This run uses the IHP SG13G2 PDK with a modified .lib file. The gates' delay, capacitance and power values were changed, so the results differ from those of the original IHP SG13G2. The other PDK files (.lef, .gds, wire RC) are unchanged.

<file path="src/rtl/dice_referee.sv">
// Two-player dice referee: locks each player's roll on button release, scores
// the round, holds the result for display and declares a match winner.
module dice_referee #(
  parameter int WIN_SCORE   = 5,
  parameter int HOLD_CYCLES = 1000
) (
  input  logic       clk,
  input  logic       rst,
  input  logic       start1,
  input  logic       start2,
  input  logic [3:0] dice1,
  input  logic [3:0] dice2,
  input  logic       new_game,
  output logic [3:0] lock1,
  output logic [3:0] lock2,
  output logic       locked1,
  output logic       locked2,
  output logic [3:0] score1,
  output logic [3:0] score2,
  output logic [1:0] last_result,
  output logic       round_done,
  output logic       game_over,
  output logic [1:0] winner
);

  localparam logic [3:0]  WinTarget = 4'(WIN_SCORE);
  localparam logic [15:0] HoldLast  = 16'(HOLD_CYCLES - 1);

  typedef enum logic [1:0] {
    WAIT   = 2'd0,
    RESULT = 2'd1,
    OVER   = 2'd2
  } state_t;

  state_t      state_q, state_d;
  logic        prev1_q, prev1_d;
  logic        prev2_q, prev2_d;
  logic [3:0]  lock1_q, lock1_d;
  logic [3:0]  lock2_q, lock2_d;
  logic        locked1_q, locked1_d;
  logic        locked2_q, locked2_d;
  logic [3:0]  score1_q, score1_d;
  logic [3:0]  score2_q, score2_d;
  logic [1:0]  last_q, last_d;
  logic        done_q, done_d;
  logic [1:0]  winner_q, winner_d;
  logic [15:0] cnt_q, cnt_d;

  logic       fall1, fall2;
  logic [3:0] score1_inc, score2_inc;

  assign fall1      = prev1_q & ~start1;
  assign fall2      = prev2_q & ~start2;
  assign score1_inc = score1_q + 4'd1;
  assign score2_inc = score2_q + 4'd1;

  always_comb begin
    state_d   = state_q;
    prev1_d   = start1;
    prev2_d   = start2;
    lock1_d   = lock1_q;
    lock2_d   = lock2_q;
    locked1_d = locked1_q;
    locked2_d = locked2_q;
    score1_d  = score1_q;
    score2_d  = score2_q;
    last_d    = last_q;
    done_d    = 1'b0;
    winner_d  = winner_q;
    cnt_d     = cnt_q;

    case (state_q)
      WAIT: begin
        if (locked1_q && locked2_q) begin
          done_d = 1'b1;
          cnt_d  = 16'd0;
          if (lock1_q > lock2_q) begin
            score1_d = score1_inc;
            last_d   = 2'b01;
            if (score1_inc == WinTarget) begin
              state_d  = OVER;
              winner_d = 2'b01;
            end else begin
              state_d = RESULT;
            end
          end else if (lock2_q > lock1_q) begin
            score2_d = score2_inc;
            last_d   = 2'b10;
            if (score2_inc == WinTarget) begin
              state_d  = OVER;
              winner_d = 2'b10;
            end else begin
              state_d = RESULT;
            end
          end else begin
            last_d  = 2'b11;
            state_d = RESULT;
          end
        end else begin
          if (fall1 && !locked1_q) begin
            lock1_d   = dice1;
            locked1_d = 1'b1;
          end
          if (fall2 && !locked2_q) begin
            lock2_d   = dice2;
            locked2_d = 1'b1;
          end
        end
      end
      RESULT: begin
        // The display hold ends by clearing the round's locks on the same edge.
        if (cnt_q == HoldLast) begin
          state_d   = WAIT;
          lock1_d   = 4'd0;
          lock2_d   = 4'd0;
          locked1_d = 1'b0;
          locked2_d = 1'b0;
        end else begin
          cnt_d = cnt_q + 16'd1;
        end
      end
      OVER: begin
      end
      default: begin
        state_d = WAIT;
      end
    endcase

    // A new match overrides whatever the state machine decided this cycle,
    // including a scoring edge; the edge detectors keep tracking the buttons.
    if (new_game) begin
      state_d   = WAIT;
      lock1_d   = 4'd0;
      lock2_d   = 4'd0;
      locked1_d = 1'b0;
      locked2_d = 1'b0;
      score1_d  = 4'd0;
      score2_d  = 4'd0;
      last_d    = 2'b00;
      done_d    = 1'b0;
      winner_d  = 2'b00;
      cnt_d     = 16'd0;
    end
  end

  always_ff @(posedge clk) begin
    if (rst) begin
      state_q   <= WAIT;
      prev1_q   <= 1'b0;
      prev2_q   <= 1'b0;
      lock1_q   <= 4'd0;
      lock2_q   <= 4'd0;
      locked1_q <= 1'b0;
      locked2_q <= 1'b0;
      score1_q  <= 4'd0;
      score2_q  <= 4'd0;
      last_q    <= 2'b00;
      done_q    <= 1'b0;
      winner_q  <= 2'b00;
      cnt_q     <= 16'd0;
    end else begin
      state_q   <= state_d;
      prev1_q   <= prev1_d;
      prev2_q   <= prev2_d;
      lock1_q   <= lock1_d;
      lock2_q   <= lock2_d;
      locked1_q <= locked1_d;
      locked2_q <= locked2_d;
      score1_q  <= score1_d;
      score2_q  <= score2_d;
      last_q    <= last_d;
      done_q    <= done_d;
      winner_q  <= winner_d;
      cnt_q     <= cnt_d;
    end
  end

  assign lock1       = lock1_q;
  assign lock2       = lock2_q;
  assign locked1     = locked1_q;
  assign locked2     = locked2_q;
  assign score1      = score1_q;
  assign score2      = score2_q;
  assign last_result = last_q;
  assign round_done  = done_q;
  assign game_over   = (state_q == OVER);
  assign winner      = winner_q;

endmodule

</file>
<file path="config.mk">
export PLATFORM = ihp-sg13g2
export DESIGN_NAME = dice_referee
export DESIGN_NICKNAME = d
export VERILOG_FILES = /design/src/rtl/dice_referee.sv
export SDC_FILE = /design/constraint.sdc
export NUM_CORES = 1
export LEC_CHECK = 0
export BUFFER_PORTS_ARGS = -buffer_cell sg13g2_buf_2
export CELL_PAD_IN_SITES_DETAIL_PLACEMENT = 0
export CELL_PAD_IN_SITES_GLOBAL_PLACEMENT = 1
export CORE_ASPECT_RATIO = 0.7
export CORE_UTILIZATION = 40
export CTS_CLUSTER_SIZE = 6
export DETAILED_ROUTE_END_ITERATION = 8
export LIB_FILES = /design/modified/sg13g2_stdcell_typ_1p20V_25C.lib
export PLACE_DENSITY_LB_ADDON = 0.1
export RECOVER_POWER = 100
export SLEW_MARGIN = 20
export SYNTH_ARGS = -nofsm -noshare
export SYNTH_HDL_FRONTEND = slang
export SYNTH_SLANG_ARGS = --single-unit
</file>
<file path="constraint.sdc">
create_clock -name clk -period 3.5 [get_ports clk]
set_clock_uncertainty 0.1 [all_clocks]
set_input_delay 0.175 -clock clk [delete_from_list [all_inputs] [get_ports clk]]
set_output_delay 0.175 -clock clk [all_outputs]
set_load 0.03 [all_outputs]
</file>
<file path="ihp-sg13g2_excerpts/config.mk">
# Some lines of ihp-sg13g2/config.mk
# The design's config.mk overrides what is set with ?=.
export DONT_USE_CELLS += \
sg13g2_lgcp_1 \
sg13g2_sighold \
sg13g2_slgcp_1 \
sg13g2_dfrbp_2
export CORE_MARGIN ?= 17.5
export PLACE_DENSITY ?= 0.65
export MIN_ROUTING_LAYER    ?= Metal2
export MAX_ROUTING_LAYER    ?= Metal5
</file>
<file path="ihp-sg13g2_excerpts/tech.lef">
# Some lines of ihp-sg13g2/lef/sg13g2_tech.lef
LAYER Metal2
  TYPE ROUTING ;
  DIRECTION VERTICAL ;
  PITCH 0.48 ;
  WIDTH 0.20 ;
END Metal2
LAYER Metal3
  TYPE ROUTING ;
  DIRECTION HORIZONTAL ;
  PITCH 0.42 ;
  WIDTH 0.20 ;
END Metal3
LAYER Metal4
  TYPE ROUTING ;
  DIRECTION VERTICAL ;
  PITCH 0.48 ;
  WIDTH 0.20 ;
END Metal4
LAYER Metal5
  TYPE ROUTING ;
  DIRECTION HORIZONTAL ;
  PITCH 0.42 ;
  WIDTH 0.20 ;
END Metal5
# Some lines of ihp-sg13g2/lef/sg13g2_stdcell.lef
SITE CoreSite
  CLASS CORE ;
  SIZE 0.48 BY 3.78 ;
END CoreSite
</file>
<file path="ihp-sg13g2_excerpts/setRC.tcl">
# Some lines of ihp-sg13g2/setRC.tcl
# Resistance in kohm and capacitance in pF, per um of wire. Final timing uses extracted values instead.
set_layer_rc -layer Metal2 -resistance 2.53519E-03 -capacitance 1.69121E-04
set_layer_rc -layer Metal3 -resistance 1.54329E-03 -capacitance 1.82832E-04
set_layer_rc -layer Metal4 -resistance 6.31424E-04 -capacitance 1.66454E-04
set_layer_rc -layer Metal5 -resistance 6.84051E-04 -capacitance 8.57431E-05
set_wire_rc -signal -resistance 2.07259E-03 -capacitance 1.73072E-04
set_wire_rc -clock -resistance 2.48603E-03 -capacitance 1.44812E-04
</file>
<file path="ihp-sg13g2_excerpts/modified/cells.lib">
/* Modified .lib (not the original IHP SG13G2 values) */
/* An excerpt, not the whole library; the values are the modified ones that the flow read. Cells:
   for some kinds of gate, the type with the most instances after synthesis of the first run. It
   also covers part of the worst setup path after synthesis of the first run. Some of that path's
   arcs have their delay table, with only the index points near the path's slews and loads. Of an
   arc's conditions, only those that set its delay on the path are kept. Further tables are
   examples, with their first few index points only. Other cells, attributes and tables are omitted.
   */
/* /design/modified/sg13g2_stdcell_typ_1p20V_25C.lib (modified) */
library (sg13g2_stdcell_typ_1p20V_25C) {
  delay_model : table_lookup;
  capacitive_load_unit (1,pf);
  leakage_power_unit : "1pW";
  time_unit : "1ns";
  voltage_unit : "1V";
  nom_voltage : 1.2;
  power_lut_template (POWER_7x7ds1) {
    variable_1 : input_transition_time;
    variable_2 : total_output_net_capacitance;
  }
  lu_table_template (TIMING_DELAY_7x7ds1) {
    variable_1 : input_net_transition;
    variable_2 : total_output_net_capacitance;
  }
  power_lut_template (passive_POWER_7x1ds1) {
    variable_1 : input_transition_time;
  }
  cell (sg13g2_a21oi_1) {
    area : 9.072;
    cell_leakage_power : 82.4234;
    pin (Y) {
      direction : "output";
      function : "!((A1*A2)+B1)";
      max_capacitance : 0.3;
    }
    pin (A1) {
      direction : "input";
      capacitance : 0.00283308;
    }
    pin (A2) {
      direction : "input";
      capacitance : 0.00286652;
    }
    pin (B1) {
      direction : "input";
      capacitance : 0.00270559;
    }
  }
  cell (sg13g2_a221oi_1) {
    area : 14.5152;
    pin (Y) {
      direction : "output";
      function : "!((A1*A2)+(B1*B2)+C1)";
      max_capacitance : 0.3;
      timing () {
        related_pin : "A2";
        timing_sense : negative_unate;
        timing_type : combinational;
        when : "(A1 * B1 * !B2 * !C1)";
        cell_rise (TIMING_DELAY_7x7ds1) {
          index_1 ("0.0186, 0.0966");
          index_2 ("0.001, 0.0234, 0.039");
          values ( \
            "0.0937106, 0.25144, 0.359852", \
            "0.117622, 0.276344, 0.38492" \
          );
        }
      }
    }
    pin (A1) {
      direction : "input";
      capacitance : 0.00278856;
    }
    pin (A2) {
      direction : "input";
      capacitance : 0.00282232;
    }
    pin (B1) {
      direction : "input";
      capacitance : 0.00274906;
    }
    pin (B2) {
      direction : "input";
      capacitance : 0.00283935;
    }
    pin (C1) {
      direction : "input";
      capacitance : 0.00268455;
    }
  }
  cell (sg13g2_and2_1) {
    area : 9.072;
    cell_leakage_power : 116.969;
    pin (X) {
      direction : "output";
      function : "(A*B)";
      max_capacitance : 0.3;
    }
    pin (A) {
      direction : "input";
      capacitance : 0.00312735;
    }
    pin (B) {
      direction : "input";
      capacitance : 0.00311943;
    }
  }
  cell (sg13g2_and4_1) {
    area : 14.5152;
    pin (X) {
      direction : "output";
      function : "(A*B*C*D)";
      max_capacitance : 0.3;
      timing () {
        related_pin : "A";
        timing_sense : positive_unate;
        timing_type : combinational;
        cell_fall (TIMING_DELAY_7x7ds1) {
          index_1 ("0.0186, 0.0966, 0.174");
          index_2 ("0.001, 0.0234, 0.039");
          values ( \
            "0.0616389, 0.116918, 0.15071", \
            "0.0963052, 0.152844, 0.186786", \
            "0.118359, 0.176726, 0.210879" \
          );
        }
      }
    }
    pin (A) {
      direction : "input";
      capacitance : 0.00291482;
    }
    pin (B) {
      direction : "input";
      capacitance : 0.00306982;
    }
    pin (C) {
      direction : "input";
      capacitance : 0.00306416;
    }
    pin (D) {
      direction : "input";
      capacitance : 0.00307395;
    }
  }
  cell (sg13g2_buf_1) {
    area : 7.2576;
    cell_leakage_power : 115.833;
    pin (X) {
      direction : "output";
      function : "A";
      max_capacitance : 0.3;
    }
    pin (A) {
      direction : "input";
      capacitance : 0.00291977;
    }
  }
  cell (sg13g2_buf_2) {
    area : 9.072;
    pin (X) {
      direction : "output";
      function : "A";
      max_capacitance : 0.6;
      timing () {
        related_pin : "A";
        timing_sense : positive_unate;
        timing_type : combinational;
        cell_rise (TIMING_DELAY_7x7ds1) {
          index_1 ("0.0186, 0.0966, 0.174");
          index_2 ("0.001, 0.0468");
          values ( \
            "0.0510222, 0.114844", \
            "0.0850926, 0.149898", \
            "0.107137, 0.17329" \
          );
        }
      }
    }
    pin (A) {
      direction : "input";
      capacitance : 0.00337885;
    }
  }
  cell (sg13g2_dfrbpq_1) {
    area : 48.9888;
    cell_leakage_power : 556.462;
    pin (Q) {
      direction : "output";
      function : "IQ";
      max_capacitance : 0.3;
      timing () {
        related_pin : "CLK";
        timing_sense : non_unate;
        timing_type : rising_edge;
        cell_rise (TIMING_DELAY_7x7ds1) {
          index_1 ("0.0186, 0.0966, 0.174");
          index_2 ("0.039, 0.0648");
          values ( \
            "0.392011, 0.498378", \
            "0.448638, 0.554476", \
            "0.486433, 0.592255" \
          );
        }
      }
    }
    pin (CLK) {
      direction : "input";
      capacitance : 0.00340671;
      internal_power () {
        rise_power (passive_POWER_7x1ds1) {
          index_1 ("0.0186, 0.0966, 0.174");
          values ( \
            "0.00706995, 0.00682272, 0.00683962" \
          );
        }
      }
    }
    pin (D) {
      direction : "input";
      capacitance : 0.00174613;
    }
    pin (RESET_B) {
      direction : "input";
      capacitance : 0.00625659;
    }
    ff (IQ,IQN) {
      clear : "RESET_B'";
      clocked_on : "CLK";
      next_state : "D";
    }
  }
  cell (sg13g2_inv_1) {
    area : 5.4432;
    cell_leakage_power : 47.8824;
    pin (Y) {
      direction : "output";
      function : "!(A)";
      max_capacitance : 0.3;
      timing () {
        related_pin : "A";
        timing_sense : negative_unate;
        timing_type : combinational;
        cell_rise (TIMING_DELAY_7x7ds1) {
          index_1 ("0.0186, 0.0966, 0.174");
          index_2 ("0.001, 0.0234");
          values ( \
            "0.0285849, 0.118007", \
            "0.0553684, 0.177057", \
            "0.0687484, 0.223832" \
          );
        }
      }
    }
    pin (A) {
      direction : "input";
      capacitance : 0.00349829;
    }
  }
  cell (sg13g2_mux2_1) {
    area : 18.144;
    cell_leakage_power : 241.412;
    pin (X) {
      direction : "output";
      function : "(!S*A0)+(S*A1)";
      max_capacitance : 0.3;
      timing () {
        related_pin : "A0";
        timing_sense : positive_unate;
        timing_type : combinational;
        cell_rise (TIMING_DELAY_7x7ds1) {
          index_1 ("0.0186, 0.0966");
          index_2 ("0.001, 0.0234");
          values ( \
            "0.087094, 0.164946", \
            "0.126244, 0.204463" \
          );
        }
      }
    }
    pin (A0) {
      direction : "input";
      capacitance : 0.00247469;
    }
    pin (A1) {
      direction : "input";
      capacitance : 0.0025673;
    }
    pin (S) {
      direction : "input";
      capacitance : 0.00449478;
    }
  }
  cell (sg13g2_nand2_1) {
    area : 7.2576;
    cell_leakage_power : 72.3086;
    pin (Y) {
      direction : "output";
      function : "!(A*B)";
      max_capacitance : 0.3;
    }
    pin (A) {
      direction : "input";
      capacitance : 0.00314566;
    }
    pin (B) {
      direction : "input";
      capacitance : 0.00324615;
    }
  }
  cell (sg13g2_nand4_1) {
    area : 10.8864;
    pin (Y) {
      direction : "output";
      function : "!(A*B*C*D)";
      max_capacitance : 0.3;
      timing () {
        related_pin : "D";
        timing_sense : negative_unate;
        timing_type : combinational;
        cell_fall (TIMING_DELAY_7x7ds1) {
          index_1 ("0.0186, 0.0966");
          index_2 ("0.001, 0.0234");
          values ( \
            "0.066365, 0.208712", \
            "0.0870352, 0.231988" \
          );
        }
      }
    }
    pin (A) {
      direction : "input";
      capacitance : 0.00312942;
    }
    pin (B) {
      direction : "input";
      capacitance : 0.00328127;
    }
    pin (C) {
      direction : "input";
      capacitance : 0.00330169;
    }
    pin (D) {
      direction : "input";
      capacitance : 0.00326928;
    }
  }
  cell (sg13g2_nor2_1) {
    area : 7.2576;
    cell_leakage_power : 98.679;
    pin (Y) {
      direction : "output";
      function : "!(A+B)";
      max_capacitance : 0.3;
      internal_power () {
        related_pin : "B";
        rise_power (POWER_7x7ds1) {
          index_1 ("0.0186, 0.0966, 0.174");
          index_2 ("0.001, 0.0234, 0.039");
          values ( \
            "0.00126675, 0.00150368, 0.0015051", \
            "0.00121944, 0.00136004, 0.00138018", \
            "0.00130683, 0.0013475, 0.00135829" \
          );
        }
      }
    }
    pin (A) {
      direction : "input";
      capacitance : 0.00273661;
    }
    pin (B) {
      direction : "input";
      capacitance : 0.00262715;
    }
  }
  cell (sg13g2_nor2_2) {
    area : 10.8864;
    pin (Y) {
      direction : "output";
      function : "!(A+B)";
      max_capacitance : 0.3;
      timing () {
        related_pin : "B";
        timing_sense : negative_unate;
        timing_type : combinational;
        cell_rise (TIMING_DELAY_7x7ds1) {
          index_1 ("0.0186, 0.0966");
          index_2 ("0.001, 0.0234");
          values ( \
            "0.0372731, 0.119181", \
            "0.0619019, 0.15989" \
          );
        }
      }
    }
    pin (A) {
      direction : "input";
      capacitance : 0.00522299;
    }
    pin (B) {
      direction : "input";
      capacitance : 0.00504389;
    }
  }
  cell (sg13g2_o21ai_1) {
    area : 9.072;
    cell_leakage_power : 121.574;
    pin (Y) {
      direction : "output";
      function : "!((A1+A2)*B1)";
      max_capacitance : 0.3;
      timing () {
        related_pin : "A1";
        timing_sense : negative_unate;
        timing_type : combinational;
        cell_rise (TIMING_DELAY_7x7ds1) {
          index_1 ("0.0186, 0.0966");
          index_2 ("0.001, 0.0234, 0.039");
          values ( \
            "0.0561469, 0.187847, 0.278027", \
            "0.0800926, 0.215067, 0.305484" \
          );
        }
      }
    }
    pin (A1) {
      direction : "input";
      capacitance : 0.0030344;
    }
    pin (A2) {
      direction : "input";
      capacitance : 0.00300654;
    }
    pin (B1) {
      direction : "input";
      capacitance : 0.00288867;
    }
  }
  cell (sg13g2_or2_1) {
    area : 9.072;
    cell_leakage_power : 148.215;
    pin (X) {
      direction : "output";
      function : "(A+B)";
      max_capacitance : 0.3;
      timing () {
        related_pin : "A";
        timing_sense : positive_unate;
        timing_type : combinational;
        cell_rise (TIMING_DELAY_7x7ds1) {
          index_1 ("0.0186, 0.0966, 0.174");
          index_2 ("0.001, 0.0234, 0.039");
          values ( \
            "0.0484754, 0.105213, 0.142566", \
            "0.0804361, 0.137624, 0.175022", \
            "0.101047, 0.158983, 0.196346" \
          );
        }
      }
    }
    pin (A) {
      direction : "input";
      capacitance : 0.00212313;
    }
    pin (B) {
      direction : "input";
      capacitance : 0.00197552;
    }
  }
  cell (sg13g2_tiehi) {
    area : 7.2576;
    cell_leakage_power : 48.1949;
    pin (L_HI) {
      direction : "output";
      function : "1";
    }
  }
  cell (sg13g2_xor2_1) {
    area : 14.5152;
    cell_leakage_power : 247.655;
    pin (X) {
      direction : "output";
      function : "(A^B)";
      max_capacitance : 0.3;
      timing () {
        related_pin : "B";
        timing_sense : positive_unate;
        timing_type : combinational;
        when : "!A";
        cell_fall (TIMING_DELAY_7x7ds1) {
          index_1 ("0.0186, 0.0966, 0.174");
          index_2 ("0.001, 0.0234");
          values ( \
            "0.0890609, 0.156064", \
            "0.123396, 0.191987", \
            "0.146776, 0.217094" \
          );
        }
      }
      internal_power () {
        related_pin : "B";
        rise_power (POWER_7x7ds1) {
          index_1 ("0.0186, 0.0966");
          index_2 ("0.001, 0.0234, 0.039");
          values ( \
            "0.00408185, 0.00384134, 0.00371699", \
            "0.00368155, 0.00364966, 0.00356932" \
          );
        }
      }
    }
    pin (A) {
      direction : "input";
      capacitance : 0.00666451;
    }
    pin (B) {
      direction : "input";
      capacitance : 0.00595731;
    }
  }
}
</file>
Results with the modified .lib:
* The excerpt's cells in the synthesized netlist of the first run
Cells by type:
- dfrbpq_1 | number 43, area of all instances 2106.5 µm²
- nor2_1 | number 39, area of all instances 283.0 µm²
- nand2_1 | number 13, area of all instances 94.3 µm²
- xor2_1 | number 12, area of all instances 174.2 µm²
- a21oi_1 | number 12, area of all instances 108.9 µm²
- o21ai_1 | number 8, area of all instances 72.6 µm²
- inv_1 | number 8, area of all instances 43.5 µm²
- and2_1 | number 7, area of all instances 63.5 µm²
- nand4_1 | number 6, area of all instances 65.3 µm²
- and4_1 | number 4, area of all instances 58.1 µm²
- buf_1 | number 4, area of all instances 29.0 µm²
- nor2_2 | number 3, area of all instances 32.7 µm²
- a221oi_1 | number 2, area of all instances 29.0 µm²
- mux2_1 | number 1, area of all instances 18.1 µm²
- buf_2 | number 1, area of all instances 9.1 µm²
- or2_1 | number 1, area of all instances 9.1 µm²
- tiehi | number 1, area of all instances 7.3 µm²
- types not in the excerpt (13) | number 57, area of all instances 623.8 µm²
- total | number 222, area of all instances 3828.0 µm²

* Slew, load and delay along the worst setup path after synthesis of the first run
Ideal clock, no wire load.
Launch: path type register to register, launch clock arrival 0.0000 ns
Arc by arc:
- dfrbpq_1 | timing arc CLK -> Q, edges rise -> rise, input transition 0.0000 ns, fanout 4, output load 0.0419 pF, cell delay 0.3906 ns
- xnor2_1 | timing arc A -> Y, edges rise -> fall, input transition 0.2625 ns, fanout 1, output load 0.0029 pF, cell delay 0.1343 ns
- and4_1 | timing arc A -> X, edges fall -> fall, input transition 0.0700 ns, fanout 6, output load 0.0175 pF, cell delay 0.1258 ns
- a221oi_1 | timing arc A2 -> Y, edges fall -> rise, input transition 0.0644 ns, fanout 1, output load 0.0034 pF, cell delay 0.1250 ns
- buf_2 | timing arc A -> X, edges rise -> rise, input transition 0.0902 ns, fanout 7, output load 0.0244 pF, cell delay 0.1155 ns
- nand4_1 | timing arc D -> Y, edges rise -> fall, input transition 0.0568 ns, fanout 1, output load 0.0059 pF, cell delay 0.1077 ns
- xor2_1 | timing arc B -> X, edges fall -> fall, input transition 0.1148 ns, fanout 1, output load 0.0049 pF, cell delay 0.1410 ns
- nor2_2 | timing arc B -> Y, edges fall -> rise, input transition 0.0841 ns, fanout 1, output load 0.0017 pF, cell delay 0.0611 ns
End of the path: arrival 1.2008 ns, required time 3.2162 ns, setup slack 2.0153 ns

Results with the modified .lib:
==> flow_metrics.py, run 1 <==
metrics = {
    "drt": {
        "dr.pass1.iters": 4,
        "drt_iter0_drc": 52,
        "vias": 1715,
        "via_per_inst": 5.44,
        "drt-wirelength-per-cell_um": 20.9,
        "drc": 0,
        "wirelength_um": 6570,
        "ant_nets": 0,
    },
    "clock_network": {
        "clock_sinks": 43,
        "cts_buffers": 9,
        "cts_tree": "built",
        "path_clk_slew_ns": 0.05,
        "clockBufferDepth": 2,
        "postCtsSetupBuffers": 0,
        "h-tree-depth": 3,
        "clk_latency_ns": 0.23,
        "clk_root_buffer_cell": "buf_4",
    },
    "power_and_ir_drop": {
        "netSwitchingFraction": 0.237,
        "clockPowerShare": 0.305,
        "p_switching_w": 0.000155,
        "intPower_w": 0.000497,
        "powerDensity_nw_per_um2": 143,
        "pwr-share-comb": 0.039,
        "pwr-share-seq": 0.655,
        "p_leak_nw": 261,
        "irDropWorstVdd_mv": 1.08,
    },
    "run_status": {
        "status": "completed",
    },
    "worst_setup_path": {
        "cp.arrival_ns": 1.76,
        "crit_path_cell_trace": "nand4_1 > nor3_1 > and2_1 > nand3_1 > xor2_1 > nor2_2",
        "cp.required_ns": 3.44,
        "slowest_delay_ns": 0.54,
        "start_kind": "flop",
        "reg2reg_from": "cnt_q[0]",
        "cp-startpoint": "cnt_q[0]",
        "path_class": "flop to flop",
        "cp-end-kind": "flop",
        "critPathSlowestCell": "nor3_1",
        "critPathMaxFanout": 7,
    },
    "sta": {
        "slew_violations": 0,
        "min_period_ns": 1.82,
        "fmax_mhz": 551,
        "finalSetupViolCount": 0,
        "rsz0062_at_grt": "no",
        "fin_tns_setup_ns": 0,
        "fin_crit_sh": 0.519,
        "hold_viol": 0,
        "relSlewSlack": 0.751,
        "drv_fanout": 0,
        "tightest_slew_ns": 0.623,
    },
    "placed_design": {
        "port_buffers": 36,
        "dp_hpwl_um": 5130,
        "finalWeightedCongestion": 0.485,
    },
    "grt": {
        "grt_pass1_vias": 1829,
        "antenna_found_initial": 0,
        "grt_pass1_wl_um": 10700,
        "grtUsageTotal": 0.0539,
        "grt_max_degree": 9,
        "grt-ovfl-total": 0,
    },
    "floorplan": {
        "io_pins": 37,
        "dieArea_sq_um": 17800,
        "die_y_um": 117,
        "num_rows": 21,
        "fp.dieW_um": 152,
        "core_area_sq_um": 9260,
        "start_util": 0.413,
        "taps": 0,
    },
    "min_path": {
        "min_path_type": "input pin to flop",
        "hp-start": "dice1[0]",
    },
    "synth": {
        "synth_seq_area_share": 0.550,
        "synth_area_per_cell_sq_um": 17.2,
        "synth.area.top_cells": "dfrbpq_1, nor2_1, xor2_1, xnor2_1, a21oi_1",
        "yosysUniqueCellTypes": 30,
        "muxShareOfSynthArea": 0.00474,
        "yosysTopAreaCellShare": 0.550,
        "synth-xor-area-share": 0.0796,
        "synth-seq-cells": 43,
        "synthCells": 222,
        "synth-compound-area-share": 0.0866,
        "yosysWarnings": 1,
        "synthSimpleGateAreaFrac": 0.255,
        "synth_area_leader_cell": "dfrbpq_1",
        "syn_area_sq_um": 3830,
        "synth_comb_area_leader": "simple AND/OR/NAND/NOR gates",
    },
    "cells_and_area": {
        "final_cell_mix": "dfrbpq_1, tiehi, nor2_1, buf_1",
        "final_util": 0.494,
        "antenna_cells": 0,
        "area_growth_pct": 19.5,
        "drive_gt1_frac": 0.0730,
        "nNetsFinal": 325,
    },
    "job": {
        "drv_cap": 0,
    },
}
[routing by layer]
layer / up-vias / routed length (um) / GRT usage
Metal1: 938 / - / -
Metal2: 759 / 3120 / 0.111
Metal3: 18 / 3390 / 0.105
Metal4: 0 / 67 / 0
Metal5: - / 0 / 0
[path summary, 6_finish.rpt]
| kind | to | slack (ns) | depth (start not counted) |
|---|---|---|---|
| worst max-delay path | cnt_q[12] | 1.68 | 6 |
| worst min-delay path | lock1[0] | 0.03 | 3 |
| worst max register to register | cnt_q[12] | 1.68 | 6 |
| worst min register to register | winner[0] | 0.33 | 2 |
[timing repair]
item / CTS / global route
hold buffers: 0 / 1
hold endpoints to repair: 0 / 1
setup endpoints to repair: 0 / 0
resized for setup: 0 / 0
[cell usage after synthesis, drive strengths merged]
cell type / number
nor2b: 4
mux2: 1
nor4: 4
nor3: 5
a21oi: 12
o21ai: 8
buf: 5
nand4: 6
a22oi: 10
and3: 2
and2: 8
a21o: 1
a221oi: 2
and4: 4
nand2: 13
dfrbpq: 43
tiehi: 1
nor2: 42
nand3: 10
xnor2: 9
nand2b: 9
inv: 8
or2: 1
xor2: 12
nand3b: 2
[layout make-up]
cell class	count	area, sq um
multi-input combinational	165	1620
clock inverter	5	27.2
sequential	43	2110
clock buffer	9	131
tie	43	312
fill	573	4680
timing repair buffer	42	334
inverter	8	43.5
[flip-flops by register name, summed over array words and instances (netlist names)]
name and flops:
winner 2, cnt_q 16, round_done 1, lock2 4
locked1 1, lock1 4, score1 4, prev1_q 1
score2 4, last_result 2, state_q 2, prev2_q 1
locked2 1
[per-stage QoR]
step                cells  hold slack (ns)  cell area [sq um]  worst slack (ns)  power [W]
finish                315           0.0256               4570              1.68   0.000652
global route          315          0.00907               4570              1.55   0.000685
CTS                   314          0.00727               4620              1.83   0.000659
detailed placement    300            0.252               4460              1.86   0.000458
global placement      300            0.249               4460              1.91   0.000458
floorplan             264            0.150               4130              2.02   0.000449
[critical path: cells and delay by family (launching register included)]
family,cells,cell delay (ns)
and+or+nand+nor,5,1.05
DFF,1,0.36
xor gates and xnor gates,1,0.13
[cell families (layout without fill, tap and decap cells)]
logic type / count (synthesis) / after routing
xor+xnor: 21 / 21
mux: 1 / 1
compound gates: 33 / 33
other cells: 1 / 43
simple gates: 110 / 110
flops: 43 / 43
buf+inv: 13 / 64
[power groups by stage]
stage | clock, W | sequential, W | combinational, W
final | 0.000199 | 0.000427 | 0.0000255
after global routing | 0.000228 | 0.000427 | 0.0000298
after CTS | 0.000207 | 0.000427 | 0.0000252
after detailed placement | 0 | 0.000433 | 0.0000251
after global placement | 0 | 0.000433 | 0.0000251
after floorplan | 0 | 0.000434 | 0.0000148
No activity file was read; power rests on OpenSTA's default activity.
==> inputs of run 2 (changes only) <==
- clock period: 3.5 -> 1.5 ns (I/O delays scaled with it)
Results with the modified .lib:
==> run 2 against run 1 <==
  * Sequential power up 130%
  * Wire length up 11%
  * Largest cell class unchanged
  * Clock-buffer cell count did not move
  * Critical path depth grew 1
  * Final area increased by 8.7%
  * First-iteration DRC count is 63% higher
  * Combinational power rose to 2.9 times the previous value
  * Highest routed layer unchanged
==> flow_metrics.py, run 2 (synthesis results as in run 1) <==
metrics = {
    "placed_design": {
        "finalWeightedCongestion": 0.491,
        "placed_area_sq_um": 4630,
        "placed_cells": 324,
        "dp_hpwl_um": 5730,
        "port_buffers": 36,
    },
    "sta": {
        "drv_fanout": 0,
        "fin_crit_sh": 0.944,
        "tightest_slew_ns": 0.228,
        "relSlewSlack": 0.909,
        "fin_tns_setup_ns": 0,
        "fmax_mhz": 706,
        "hold_viol": 0,
        "rsz0062_at_grt": "no",
        "finalSetupViolCount": 0,
        "min_period_ns": 1.42,
        "slew_violations": 0,
        "whs_ns": 0.00481,
    },
    "floorplan": {
        "taps": 0,
        "dieArea_sq_um": 17800,
        "fp.dieW_um": 152,
        "num_rows": 21,
        "io_pins": 37,
        "start_util": 0.413,
        "core_area_sq_um": 9260,
        "die_y_um": 117,
    },
    "drt": {
        "ant_nets": 0,
        "dr.pass1.iters": 4,
        "vias": 1829,
        "wirelength_um": 7300,
        "drc": 0,
        "via_per_inst": 5.24,
        "drt-wirelength-per-cell_um": 20.9,
        "drt_iter0_drc": 85,
    },
    "cells_and_area": {
        "nNetsFinal": 359,
        "fin_cells": 349,
        "final_cell_mix": "buf_1, tiehi, dfrbpq_1, nor2_1, buf_2",
        "antenna_cells": 0,
        "drive_gt1_frac": 0.106,
        "top_register": "cnt_q",
        "largest_reg_flops": 16,
        "fin_area_sq_um": 4970,
        "fillers": 548,
        "area_growth_pct": 29.9,
        "final_common_cell": "buf_1",
    },
    "power_and_ir_drop": {
        "pwr-share-comb": 0.047,
        "pwr-share-seq": 0.650,
        "irDropWorstVdd_mv": 3.87,
        "netSwitchingFraction": 0.238,
        "powerDensity_nw_per_um2": 309,
        "p_leak_nw": 247,
        "p_switching_w": 0.000365,
        "intPower_w": 0.00117,
        "clockPowerShare": 0.303,
    },
    "clock_network": {
        "clock_sinks": 43,
        "postCtsSetupBuffers": 0,
        "h-tree-depth": 3,
        "cts_buffers": 9,
        "clockBufferDepth": 2,
        "clk_latency_ns": 0.22,
        "clk_root_buffer_cell": "buf_4",
        "path_clk_slew_ns": 0.05,
        "cts_tree": "built",
    },
    "worst_setup_path": {
        "cp.required_ns": 1.44,
        "cp.arrival_ns": 1.36,
        "cp-end-kind": "flop",
        "start_kind": "flop",
        "critPathMaxFanout": 3,
        "path_class": "flop to flop",
    },
    "grt": {
        "antenna_found_initial": 0,
        "grt_pass1_vias": 1961,
        "grt_max_degree": 9,
        "grt_pass1_wl_um": 11700,
        "grt-ovfl-total": 0,
        "grtUsageTotal": 0.0585,
    },
    "job": {
        "drv_cap": 0,
    },
    "run_status": {
        "status": "completed",
    },
    "min_path": {
        "min_path_type": "input pin to flop",
    },
}
[run 2: changes by cell type in the layout (fill, tap and decap cells not counted), sizes merged]
cell / delta
dlygate4sd3: +10
buf: +24
[run 2: critical path, cell delays in order (launching register included)]
cell	delay, ns
dfrbpq_1	0.29
buf_1	0.10
nand2b_1	0.09
o21ai_1	0.14
mux2_1	0.22
a22oi_1	0.15
a22oi_1	0.08
nor2_1	0.08
[run 2: final cells by class]
| class | count | area, sq um | area share |
|---|---|---|---|
| clock buffers | 9 | 131 | 0.0263 |
| clock inverters | 5 | 27.2 | 0.00547 |
| inverters | 8 | 43.5 | 0.00876 |
| multi-input cells | 165 | 1670 | 0.336 |
| flip-flops and latches | 43 | 2110 | 0.425 |
| tie cells | 43 | 312 | 0.0628 |
| repair buffers | 76 | 679 | 0.136 |
[run 2: power groups by stage]
| stage | sequential (W) | combinational (W) | clock (W) |
|---|---|---|---|
| 2_1_floorplan | 0.00101 | 0.0000345 | 0 |
| 3_3_place_gp | 0.00101 | 0.0000606 | 0 |
| 3_5_place_dp | 0.00101 | 0.0000603 | 0 |
| 4_1_cts | 0.000997 | 0.0000725 | 0.000481 |
| 5_1_grt | 0.000996 | 0.0000831 | 0.000523 |
| 6_report | 0.000997 | 0.0000728 | 0.000465 |
[run 2: per-layer routing]
metal	track usage	routed length [um]	vias to the layer above	share of wire
Metal5	0	0	-	0
Metal2	0.127	3540	816	0.49
Metal1	-	-	1003	-
Metal4	0	28	0	0.0038
Metal3	0.108	3730	10	0.51
[run 2: final timing paths]
check,slack (ns),start,end,cells past startpoint
worst max-delay path,0.08,lock1[2],winner[0],7
worst min-delay path,0.005,new_game,last_result[0],3
worst max register to register,0.08,lock1[2],winner[0],7
worst min register to register,0.33,winner[1],winner[1],2
[run 2: repair_timing]
action	CTS	global route
gates resized for setup	0	9
hold buffers	11	0
hold endpoints to repair	10	0
setup endpoints to repair	0	18
[run 2: through the flow]
| step | total power (W) | util | worst slack (ns) |
|---|---|---|---|
| floorplan | 0.00105 | - | 0.0153 |
| global placement | 0.00107 | 0.500 | 0.0643 |
| detailed placement | 0.00107 | 0.500 | 0.0424 |
| CTS | 0.00155 | 0.537 | 0.00481 |
| global route | 0.00160 | 0.537 | 0.00142 |
| finish | 0.00154 | 0.537 | 0.0838 |
==> inputs of run 3 (changes only) <==
- BUFFER_PORTS_ARGS: -buffer_cell sg13g2_buf_2 -> default
- CORE_MARGIN: default -> 20
- DONT_BUFFER_PORTS: default -> 1
Results with the modified .lib:
==> run 3 against run 2 <==
  * Register-to-register slack worse by 0.02 ns
  * Global-route usage is 0.32 points lower
  * Sequential power hardly changed
  * Clock-buffer cell count stayed put
  * Core utilization is 0.81 points higher
  * Wire length is 0.33% higher
  * Worst hold slack better by 0.026 ns
  * Non-clock buffer count is 18 lower
  * Flip-flop and latch count stayed put
  * Critical endpoint is now cnt_q[9]
  * Largest power group unchanged
==> flow_metrics.py, run 3 (synthesis results as in run 1) <==
metrics = {
    "drt": {
        "drt_iter0_drc": 69,
        "drc": 0,
        "ant_nets": 0,
        "dr.pass1.iters": 4,
        "wirelength_um": 7320,
        "drt-wirelength-per-cell_um": 22.1,
        "via_per_inst": 5.24,
        "vias": 1733,
    },
    "cells_and_area": {
        "seq_area_sq_um": 2110,
        "nNetsFinal": 341,
        "largest_reg_flops": 16,
        "final_cell_mix": "buf_1, tiehi, dfrbpq_1, nor2_1",
        "fin_area_sq_um": 4810,
        "antenna_cells": 0,
        "multiInputGateArea_sq_um": 1650,
        "final_common_cell": "buf_1",
        "fillers": 521,
        "top_register": "cnt_q",
        "area_growth_pct": 25.6,
        "drive_gt1_frac": 0.0695,
    },
    "worst_setup_path": {
        "critPathMostFrequentCell": "nand4_1",
        "cp-end-kind": "flop",
        "path_depth": 6,
        "cp.required_ns": 1.44,
        "cp_num_buf_inv": 1,
        "cp.arrival_ns": 1.37,
        "path_class": "flop to flop",
        "crit_path_cell_trace": "nand4_1 > nor3_2 > buf_1 > nand4_1 > xor2_1 > nor2_1",
        "worstRegToRegCells": 6,
        "critPathMaxFanout": 6,
        "critPathSlowestCell": "dfrbpq_1",
        "start_kind": "flop",
        "slowest_delay_ns": 0.32,
        "crit_family": "simple AND/OR/NAND/NOR gates",
    },
    "power_and_ir_drop": {
        "p_switching_w": 0.000353,
        "clockPowerShare": 0.299,
        "powerDensity_nw_per_um2": 316,
        "p_leak_nw": 230,
        "intPower_w": 0.00117,
        "netSwitchingFraction": 0.233,
        "pwr-share-seq": 0.657,
        "pwr-share-comb": 0.044,
        "irDropWorstVdd_mv": 4.25,
    },
    "placed_design": {
        "dp_hpwl_um": 5660,
        "placed_area_sq_um": 4410,
        "finalWeightedCongestion": 0.499,
        "port_buffers": 0,
    },
    "sta": {
        "slew_violations": 0,
        "tightest_slew_ns": 0.294,
        "relSlewSlack": 0.883,
        "fin_crit_sh": 0.954,
        "whs_ns": 0.0306,
        "rsz0062_at_grt": "yes",
        "min_period_ns": 1.43,
        "hold_viol": 0,
        "fmax_mhz": 699,
        "finalSetupViolCount": 0,
        "drv_fanout": 0,
        "fin_tns_setup_ns": 0,
    },
    "clock_network": {
        "h-tree-depth": 3,
        "cts_buffers": 9,
        "path_clk_slew_ns": 0.05,
        "clk_latency_ns": 0.22,
        "clk_root_buffer_cell": "buf_4",
        "clock_sinks": 43,
        "cts_tree": "built",
        "clockBufferDepth": 2,
    },
    "floorplan": {
        "io_pins": 37,
        "num_rows": 20,
        "fp.dieW_um": 157,
        "start_util": 0.434,
        "dieArea_sq_um": 19100,
        "taps": 0,
        "core_area_sq_um": 8820,
        "die_y_um": 122,
    },
    "job": {
        "drv_cap": 0,
    },
    "grt": {
        "grt_pass1_vias": 1840,
        "grt-ovfl-total": 0,
        "grtUsageTotal": 0.0553,
        "grt_pass1_wl_um": 11300,
        "antenna_found_initial": 0,
        "grt_max_degree": 9,
    },
    "min_path": {
        "whs_path_depth": 4,
        "min_path_type": "input pin to flop",
    },
    "run_status": {
        "status": "completed",
    },
}
-- run 3: cell count changes in the layout (fill, tap and decap cells not counted), sizes merged --
cell / change
dlygate4sd3: +1
buf: -19
-- run 3: power by group through the flow --
stage / clock network, W / registers (W) / logic [W]
2_1_floorplan: 0 / 0.00101 / 0.0000345
3_3_place_gp: 0 / 0.00101 / 0.0000501
3_5_place_dp: 0 / 0.00101 / 0.0000505
4_1_cts: 0.000471 / 0.000997 / 0.0000647
5_1_grt: 0.000519 / 0.000996 / 0.0000753
6_report: 0.000455 / 0.000998 / 0.0000668
-- run 3: layer usage --
metal | GRT usage | vias to the layer above | wire [um]
Metal5 | 0 | - | 0
Metal4 | 0 | 0 | 41
Metal3 | 0.103 | 10 | 3690
Metal2 | 0.120 | 759 | 3590
Metal1 | - | 964 | -
-- run 3: path summary, 6_finish.rpt --
path | end | slack, ns | startpoint
hold reg to reg | cnt_q[15] | 0.34 | cnt_q[15]
hold / removal | locked2 | 0.03 | start2
setup reg to reg | cnt_q[9] | 0.07 | cnt_q[5]
setup / recovery | cnt_q[9] | 0.07 | cnt_q[5]
-- run 3: area by class of cell --
type / count / share of cell area
tie cells: 43 / 0.0649
clock buffers: 9 / 0.0272
flip-flops and latches: 43 / 0.440
inverters: 8 / 0.00906
repair buffers: 58 / 0.111
multi-input cells: 165 / 0.343
clock inverters: 5 / 0.00566
-- run 3: per-stage QoR --
stage / power (W) / instances / setup WS (ns) / util
6_report: 0.00152 / 331 / 0.0686 / 0.545
5_1_grt: 0.00159 / 331 / -0.0386 / 0.545
4_1_cts: 0.00153 / 328 / 0.0225 / 0.540
3_5_place_dp: 0.00106 / 302 / 0.0590 / 0.500
3_3_place_gp: 0.00106 / 302 / 0.0565 / 0.500
2_1_floorplan: 0.00105 / 264 / 0.0153 / -
-- run 3: timing repair --
item / 4_1_cts / 5_1_grt
hold buffers: 12 / 0
setup buffers: 0 / 3
endpoints found under the hold margin: 15 / 0
setup endpoints to repair: 0 / 22
gates resized for setup: 0 / 6
-- run 3: worst min-delay path, stage by stage --
cell,delay [ns]
nor3_1,0.04
and2_1,0.11
a21oi_1,0.04
nor2_1,0.04
